[src/rtl/maze_food_pkg.sv]
//------------------------------------------------------------------------------
// maze_food_pkg
// Shared food-map encodings, grid geometry and default score weights.
// Revision: 1.0
//------------------------------------------------------------------------------
`default_nettype none

package maze_food_pkg;

  localparam int GRID_W     = 10;
  localparam int GRID_H     = 15;
  localparam int NUM_CELLS  = GRID_W * GRID_H;
  localparam int CELL_IDX_W = 8;

  localparam logic [1:0] FOOD_NONE   = 2'b00;
  localparam logic [1:0] FOOD_NORMAL = 2'b01;
  localparam logic [1:0] FOOD_RARE   = 2'b10;
  localparam logic [1:0] FOOD_CRUX   = 2'b11;

  localparam int SCORE_NORMAL_DFLT = 1;
  localparam int SCORE_RARE_DFLT   = 5;
  localparam int SCORE_CRUX_DFLT   = 10;
  localparam int CRUX_TARGET_DFLT  = 3;

  typedef enum logic [1:0] {
    ST_WAIT_GEN = 2'd0,
    ST_READY    = 2'd1,
    ST_LOOKUP   = 2'd2,
    ST_DONE     = 2'd3
  } collector_state_e;

endpackage

`default_nettype wire

[src/rtl/maze_cell_index.sv]
//------------------------------------------------------------------------------
// maze_cell_index
// Maps a grid coordinate to its linear cell index and flags out-of-grid moves.
// Revision: 1.0
//------------------------------------------------------------------------------
`default_nettype none

module maze_cell_index
  import maze_food_pkg::*;
(
  input  logic [3:0]            x_i,
  input  logic [3:0]            y_i,
  output logic [CELL_IDX_W-1:0] idx_o,
  output logic                  in_range_o
);

  // y*10 as shift-add so no multiplier is inferred
  assign idx_o      = ({4'd0, y_i} << 3) + ({4'd0, y_i} << 1) + {4'd0, x_i};
  assign in_range_o = (x_i < 4'(GRID_W)) && (y_i < 4'(GRID_H));

endmodule

`default_nettype wire

[src/rtl/food_collector.sv]
//------------------------------------------------------------------------------
// food_collector
// Resolves player moves against the food map, keeps score and crux progress.
// Revision: 1.0
//------------------------------------------------------------------------------
`default_nettype none

module food_collector
  import maze_food_pkg::*;
#(
  parameter int SCORE_NORMAL = SCORE_NORMAL_DFLT,
  parameter int SCORE_RARE   = SCORE_RARE_DFLT,
  parameter int SCORE_CRUX   = SCORE_CRUX_DFLT,
  parameter int CRUX_TARGET  = CRUX_TARGET_DFLT
) (
  input  logic                   clk,
  input  logic                   rst,
  input  logic [2*NUM_CELLS-1:0] food,
  input  logic                   gen_busy,
  input  logic [3:0]             player_x,
  input  logic [3:0]             player_y,
  input  logic                   move_valid,
  output logic                   move_ready,
  output logic                   eat_valid,
  output logic [1:0]             eat_kind,
  output logic [15:0]            score,
  output logic [1:0]             crux_count,
  output logic                   all_crux,
  output logic [2*NUM_CELLS-1:0] visible_food
);

  collector_state_e      state_q, state_d;
  logic [CELL_IDX_W-1:0] idx_q, idx_d;
  logic                  vld_q, vld_d;
  logic [NUM_CELLS-1:0]  eaten_q, eaten_d;
  logic                  eat_valid_q, eat_valid_d;
  logic [1:0]            eat_kind_q, eat_kind_d;
  logic [15:0]           score_q, score_d;
  logic [1:0]            crux_q, crux_d;
  logic                  all_crux_q, all_crux_d;

  logic [CELL_IDX_W-1:0] w_idx;
  logic                  w_in_range;
  logic [1:0]            w_cell;
  logic [1:0]            w_eff;
  logic [16:0]           w_points;
  logic [16:0]           w_sum;
  logic [1:0]            w_crux_next;

  maze_cell_index u_cell_index (
    .x_i        (player_x),
    .y_i        (player_y),
    .idx_o      (w_idx),
    .in_range_o (w_in_range)
  );

  // An out-of-grid index is never dereferenced: vld_q gates the result
  assign w_cell = food[{idx_q, 1'b0} +: 2];
  assign w_eff  = (vld_q && !eaten_q[idx_q]) ? w_cell : FOOD_NONE;

  always_comb begin
    w_points = 17'd0;
    case (w_eff)
      FOOD_NORMAL: w_points = 17'(SCORE_NORMAL);
      FOOD_RARE:   w_points = 17'(SCORE_RARE);
      FOOD_CRUX:   w_points = 17'(SCORE_CRUX);
      default:     w_points = 17'd0;
    endcase
  end

  assign w_sum       = {1'b0, score_q} + w_points;
  assign w_crux_next = ((w_eff == FOOD_CRUX) && (crux_q < 2'(CRUX_TARGET)))
                       ? crux_q + 2'd1 : crux_q;

  always_comb begin
    state_d     = state_q;
    idx_d       = idx_q;
    vld_d       = vld_q;
    eaten_d     = eaten_q;
    eat_valid_d = 1'b0;
    eat_kind_d  = eat_kind_q;
    score_d     = score_q;
    crux_d      = crux_q;
    all_crux_d  = all_crux_q;
    move_ready  = 1'b0;
    case (state_q)
      ST_WAIT_GEN: begin
        if (!gen_busy) state_d = ST_READY;
      end
      ST_READY: begin
        move_ready = 1'b1;
        if (gen_busy) begin
          eaten_d = '0;
          state_d = ST_WAIT_GEN;
        end else if (move_valid) begin
          idx_d   = w_idx;
          vld_d   = w_in_range;
          state_d = ST_LOOKUP;
        end
      end
      ST_LOOKUP: begin
        // Regeneration wins over the pending lookup
        if (gen_busy) begin
          eaten_d = '0;
          state_d = ST_WAIT_GEN;
        end else begin
          eat_valid_d = 1'b1;
          eat_kind_d  = w_eff;
          if (w_eff != FOOD_NONE) begin
            eaten_d[idx_q] = 1'b1;
            score_d        = w_sum[16] ? 16'hFFFF : w_sum[15:0];
          end
          crux_d = w_crux_next;
          if (w_crux_next == 2'(CRUX_TARGET)) begin
            all_crux_d = 1'b1;
            state_d    = ST_DONE;
          end else begin
            state_d = ST_READY;
          end
        end
      end
      ST_DONE: begin
        state_d = ST_DONE;
      end
    endcase
  end

  always_ff @(posedge clk) begin
    if (rst) begin
      state_q     <= ST_WAIT_GEN;
      idx_q       <= '0;
      vld_q       <= 1'b0;
      eaten_q     <= '0;
      eat_valid_q <= 1'b0;
      eat_kind_q  <= FOOD_NONE;
      score_q     <= 16'd0;
      crux_q      <= 2'd0;
      all_crux_q  <= 1'b0;
    end else begin
      state_q     <= state_d;
      idx_q       <= idx_d;
      vld_q       <= vld_d;
      eaten_q     <= eaten_d;
      eat_valid_q <= eat_valid_d;
      eat_kind_q  <= eat_kind_d;
      score_q     <= score_d;
      crux_q      <= crux_d;
      all_crux_q  <= all_crux_d;
    end
  end

  generate
    for (genvar i = 0; i < NUM_CELLS; i++) begin : g_vis
      assign visible_food[2*i +: 2] = food[2*i +: 2] & {2{~eaten_q[i]}};
    end
  endgenerate

  assign eat_valid  = eat_valid_q;
  assign eat_kind   = eat_kind_q;
  assign score      = score_q;
  assign crux_count = crux_q;
  assign all_crux   = all_crux_q;

endmodule

`default_nettype wire

[config.mk]
export PLATFORM = asap7
export DESIGN_NAME = food_collector
export DESIGN_NICKNAME = d
export VERILOG_FILES = /design/src/rtl/maze_food_pkg.sv /design/src/rtl/maze_cell_index.sv /design/src/rtl/food_collector.sv
export SDC_FILE = /design/constraint.sdc
export NUM_CORES = 1
export LEC_CHECK = 0
export ABC_AREA = 0
export BUFFER_PORTS_ARGS = -buffer_cell BUFx2_ASAP7_75t_R
export CAP_MARGIN = 10
export CORE_AREA = 1.2 1.2 23.3 23.5
export CORNER = BC
export CTS_BUF_LIST = BUFx8_ASAP7_75t_R
export CTS_CLUSTER_DIAMETER = 10
export DETAILED_ROUTE_END_ITERATION = 7
export DIE_AREA = 0 0 24.5 24.7
export HOLD_SLACK_MARGIN = 6.0
export PLACE_DENSITY = 0.7
export RECOVER_POWER = 100
export SYNTH_ARGS = -nofsm -noshare
export SYNTH_HDL_FRONTEND = slang
export SYNTH_SLANG_ARGS = --single-unit
[constraint.sdc]
# times in ps, capacitances in fF
create_clock -name clk -period 660 [get_ports clk]
set_clock_uncertainty 10 [all_clocks]
set_input_delay 132 -clock clk [delete_from_list [all_inputs] [get_ports clk]]
set_output_delay 132 -clock clk [all_outputs]
set_load 0.5 [all_outputs]
* Yosys cells after proc, flatten, opt, wreduce, memory -nomap -nowiden
Index checks and enable logic that the tools add are counted.
** Storage, ports and cells
- Register bits after elaboration :: 183
- Output and inout bits :: 323
- Logic and storage cells :: 368
** Cells by class
- Equality and inequality tests :: 11
- Shifts and indexed selects :: 1
- Reduce and logical (&&, ||, !) cells :: 15
- Mux-type cells :: 20
- Add/sub/neg operators :: 4
- $lt $le $gt $ge :: 5
- Bitwise operators :: 303
** Operators by type and width (count)
- 150-bit 2-to-1 mux :: 3
- 2-bit bitwise AND :: 150
- 150-bit one-hot mux with 2 select lines :: 1
- 300-bit by 10-bit variable part select with 2-bit output :: 1
- 1-bit NOT :: 152
- 150-bit bitwise OR :: 1
- 16-bit by 17-bit adder with 17-bit output :: 1
- 16-bit 2-to-1 mux :: 1
- 2-bit 2-to-1 mux :: 7
- 4-bit one-hot mux with 3 select lines :: 1
- 3-bit AND reduction :: 4
- 2-bit equality test (second input constant) :: 5
- 8-bit by 9-bit less-than comparator with 1-bit output (second input constant) :: 1
- 7-bit by 5-bit adder with 8-bit output :: 1
- 8-bit by 4-bit adder with 8-bit output :: 1
- 1-bit binary-select mux with 8-bit select :: 1
- 1-bit demux with 8-bit select :: 1
- 8-bit by 1-bit >= comparator with 1-bit output (second input constant) :: 1
- 4-bit less-than comparator (second input constant) :: 2
- 2-bit one-hot mux with 4 select lines :: 1
- 3-bit != test (second input constant) :: 2
- 2-bit by 1-bit equality test with 1-bit output (second input constant) :: 2
- 1-bit logical AND :: 4
- 1-bit 2-to-1 mux :: 4
- 8 further kinds :: 11

* Longest topological paths before layout
- Depth in word-level cells :: 12
- Mapped depth :: 20
- Depth with buffers taken out :: 16

* By module
A second synthesis with hierarchy kept.
** Second synthesis, totals
- Cells, all modules :: 2028
- Area, all modules :: 219.808 um^2
** By module, submodules not included
- food_collector :: seq. area each 53.363 um^2, cells each 2002, instances 1, area each 216.688 um^2
- maze_cell_index :: seq. area each 0.000 um^2, cells each 26, instances 1, area each 3.120 um^2

* Worst setup path after synthesis
OpenSTA, ideal clock, no wires.
- Path type :: input port to flip-flop
- Start point :: in food[9]
- End point :: reg score_q[14] (netlist: score[14])
- Buffers on the path :: 0
- Stages :: 15
- Arrival :: 482.6 ps
- Library setup time :: 14.0 ps
- Slack :: 153.4 ps
- Cell sequence :: NAND2x1 > OA211x2 > OA33x2 > AO21x1 > AND4x1 > OA221x2 > OR5x1 > INVx1 > FAx1 > OR2x2 > AO21x1 > AO21x1 > AO21x1 > OR4x1 > NAND3x1
** Between the ends
- Word-level cells in the longest chain between the ends :: 6
- Elaborated cells between the ends (all ways) :: 10
** RTL lines
- start, declared :: RTL line food_collector.sv:18 : input logic [2*NUM_CELLS-1:0] food,
- 300-bit by 10-bit variable part select with 2-bit output * :: RTL line food_collector.sv:58 : assign w_cell = food[{idx_q, 1'b0} +: 2];
- 2-bit 2-to-1 mux * :: RTL line food_collector.sv:59 : assign w_eff = (vld_q && !eaten_q[idx_q]) ? w_cell : FOOD_NONE;
- 2-bit equality test / 2-bit by 1-bit equality test with 1-bit output (equally long branches) :: RTL line food_collector.sv:63 : case (w_eff)
- 4-bit one-hot mux with 3 select lines :: RTL line food_collector.sv:63
- 16-bit by 17-bit adder with 17-bit output :: RTL line food_collector.sv:71 : assign w_sum = {1'b0, score_q} + w_points;
- 16-bit 2-to-1 mux :: RTL line food_collector.sv:111 : score_d = w_sum[16] ? 16'hFFFF : w_sum[15:0];
- end signal, assigned :: RTL line food_collector.sv:146 : score_q <= score_d;
- end, declared :: RTL line food_collector.sv:38 : logic [15:0] score_q, score_d;
Mark *: on every way between the ends. The rest lies on a longest branch, timed or not.
A chain may end at the register's enable or synchronous reset.

* Worst setup path after layout
- Start point :: reg idx_q[0]
- End point :: reg score_q[14] (netlist: score[14])
** Between the ends
- Word-level cells in the longest chain between the ends :: 9
- Elaborated cells between the ends (all ways) :: 14
** RTL lines
- start, declared :: RTL line food_collector.sv:33 : logic [CELL_IDX_W-1:0] idx_q, idx_d;
- start signal, assigned :: RTL line food_collector.sv:141 : idx_q <= idx_d;
- 1-bit binary-select mux with 8-bit select :: RTL line food_collector.sv:59
- 1-bit 2-to-1 mux (not written as such) :: RTL line food_collector.sv:59
- 1-bit logical NOT :: RTL line food_collector.sv:59
- 1-bit logical AND :: RTL line food_collector.sv:59
- 2-bit 2-to-1 mux * :: RTL line food_collector.sv:59
- 2-bit equality test / 2-bit by 1-bit equality test with 1-bit output (equally long branches) :: RTL line food_collector.sv:63
- 4-bit one-hot mux with 3 select lines :: RTL line food_collector.sv:63
- 16-bit by 17-bit adder with 17-bit output :: RTL line food_collector.sv:71
- 16-bit 2-to-1 mux :: RTL line food_collector.sv:111
Mark *: on every way between the ends. The rest lies on a longest branch, timed or not. The select of a mux whose other input is x is not followed.

==> flow_summary.yaml <==
status:
  status: "finished with violations"
  violations: "max-capacitance violations"
synthesis:
  yosys_warnings: 1
  async_flop_share_pct: 0
  synth.distinct_cells: 36
  netlist_area_um2: 216
  syn_inst: 1995
  avgSynthCellArea_um2: 0.108
  ys_seq_area_share_pct: 24.7
  ys.flop_type: "DFFHQNx1"
  syn_nets: 2312
  ys_ff_latch: 183
global_routing:
  grt_overflow: 0
  grt_pass1_vias: 18800
  grt_usage_pct: 15.5
  grt_max_degree: 151
  grt_pass1_wl_mm: 11.5
sta:
  tns_ps: 0
  timing.final.ws_setup_ps: 29.3
  final_max_slew_viol_count: 0
  period_needed_ps: 631
  maxSlewHeadroom_pct: 5.65
  fin_hold_ws_ps: 26.7
  fmax_mhz: 1590
  tightest_slew_ps: 302
  finalHoldViolCount: 0
  rsz0062_at_grt: "no"
  setup_viol: 0
  period_share_pct: 95.6
layout:
  nNetsFinal: 2843
  drive_gt1_share_pct: 52.5
  fin_area_um2: 264
  final_core_util_pct: 54.2
  layout_common_cells: "BUFx2, AND2x2, INVx1"
  finalNonFillerCells: 2703
  fillCellCount: 2657
  n_antenna_cell: 0
  layout_commonest_cell: "BUFx2"
  syn2layout_area_growth_pct: 22.2
  multi_input_area_um2: 139
  register_area_um2: 53.4
placed_design:
  dp_cells: 2670
  place_area_um2: 259
  place_congestion: 0.644
  port_buffers: 634
  dpl.hpwl_mm: 6.29
  pre_cts_slack_ps: 94.3
cts:
  tritoncts: "built"
  cts_root_buffer: "BUFx8"
  clock-sinks: 183
  cts_buffer_depth: 2
  cts_buffers: 17
  cts_resized: 0
  cts_max_level: 4
  clk_latency_ps: 53
  cts_hold_buf: 0
  cts_setup_buffers: 0
  cts.clk_slew.worst_paths_ps: 16
critical_path:
  cp_data_required_time_ps: 691
  worstPathArrival_ps: 661
  startpoint_type: "register"
  worstSetupEndpointType: "register"
  crit_path_max_fanout: 120
  crit_type: "reg -> reg"
drt:
  m3WireLength_mm: 3.72
  top_layer_used: "M5"
  routed_wl_mm: 8.19
  detail-route-antenna-nets: 0
  wl_per_cell_um: 3.03
  first_pass_iters: 4
  vias: 21400
  wl_m2_mm: 2.95
  via_per_inst: 7.91
  drc: 0
  m4_length_mm: 1.06
  drt_iter0_markers: 541
pwr:
  leakagePower_nw: 181
  ir_worst_vdd_v: 0.00168
  p_total_mw: 1.03
  powerDensity_mw_per_mm2: 3890
floorplanning:
  core_um2: 488
  die_area_um2: 605
  pin_count: 635
  start_util_pct: 44.3
  dieWidth_um: 24.5
  fp.dieH_um: 24.7
  rows: 82
flow_run:
  maxCapViolations: 1
hold_path:
  hp-class: "reg -> reg"
==> per-layer routing <==
| metal | GRT usage (%) | vias to the layer above |
|---|---|---|
| M1 | - | 7798 |
| M4 | 5.88 | 404 |
| M7 | 0 | - |
| M2 | 34.9 | 11200 |
| M3 | 29.9 | 1939 |
| M6 | 0 | 0 |
| M5 | 5.08 | 0 |
==> final timing paths <==
| path | cells after the start | slack, ps | start | to |
|---|---|---|---|---|
| worst min register to register | 1 | 27 | all_crux$_SDFFE_PP0P_ | all_crux$_SDFFE_PP0P_ |
| worst min-delay path | 1 | 27 | all_crux$_SDFFE_PP0P_ | all_crux$_SDFFE_PP0P_ |
| worst max-delay path | 15 | 29 | idx_q[0]$_SDFFE_PP0P_ | score[14]$_SDFFE_PP0P_ |
| worst max register to register | 15 | 29 | idx_q[0]$_SDFFE_PP0P_ | score[14]$_SDFFE_PP0P_ |
==> critical path, stage by stage, from the launching register on <==
cell      delay [ps]
DFFHQNx2          47
BUFx6f            23
OA211x2           91
OA33x2            31
AO21x1            16
AND4x1            18
OA221x2           37
OR5x1             48
INVx1             30
FAx1              34
OR2x2             25
AO21x1            14
AO21x1            27
AO21x1            30
OR4x1             31
NAND3x1           13
==> registers in the layout, summed over array words and instances, names as in the netlist <==
| name | cells |
|---|---|
| eaten_q | 150 |
| score | 16 |
| idx_q | 8 |
| crux_count | 2 |
| eat_kind | 2 |
| state_q | 2 |
| all_crux | 1 |
| eat_valid | 1 |
| vld_q | 1 |
==> final cells by class <==
type                    instances  share of cell area [%]
multi-input cells            1384                    52.7
flip-flops and latches        183                    20.2
repair buffers                664                    18.8
inverters                     276                    4.58
well taps                     164                    1.81
clock buffers                  18                    1.19
clock inverters                14                   0.701
==> cells in the mapped netlist (all sizes together) (3+ instances only) <==
library cell,instances,area (um^2)
OAI21,5,0.583
OA33,35,5.10
AND2,315,27.6
INV,276,12.1
NAND3,3,0.481
AOI211,6,1.05
AND4,4,0.408
DFFHQN,183,53.4
OR3,222,19.4
AND3,23,2.01
OA21,10,1.02
AOI221,5,1.02
OR2,22,1.92
OR5,3,0.350
OR4,14,1.43
AOI21,167,19.5
AO21,31,2.71
XNOR2,10,1.60
BUF,152,11.5
OA211,231,26.9
NOR2,11,0.962
NAND2,247,21.6
FA,5,1.02
==> cells by family (layout without fill, tap and decap cells) <==
kind of cell	after synthesis	in the layout	share of synthesized area [%]
xor gates and xnor gates	10	10	0.742
adders and majority gates	5	5	0.472
and+or+nand+nor	864	864	35.2
DFF	183	183	24.7
AOI/OAI and AO/OA	505	505	28.0
buffers and inverters	428	972	10.9
==> report_power, final <==
part / switching (mW) / leakage [nW] / internal (mW) / total (mW)
Combinational: 0.136 / 147 / 0.159 / 0.295
Clock: 0.173 / 3.64 / 0.137 / 0.310
Sequential: 0.00402 / 30.3 / 0.419 / 0.423
Total: 0.314 / 181 / 0.714 / 1.03
Note: power is estimated with default switching activity, not from simulation.
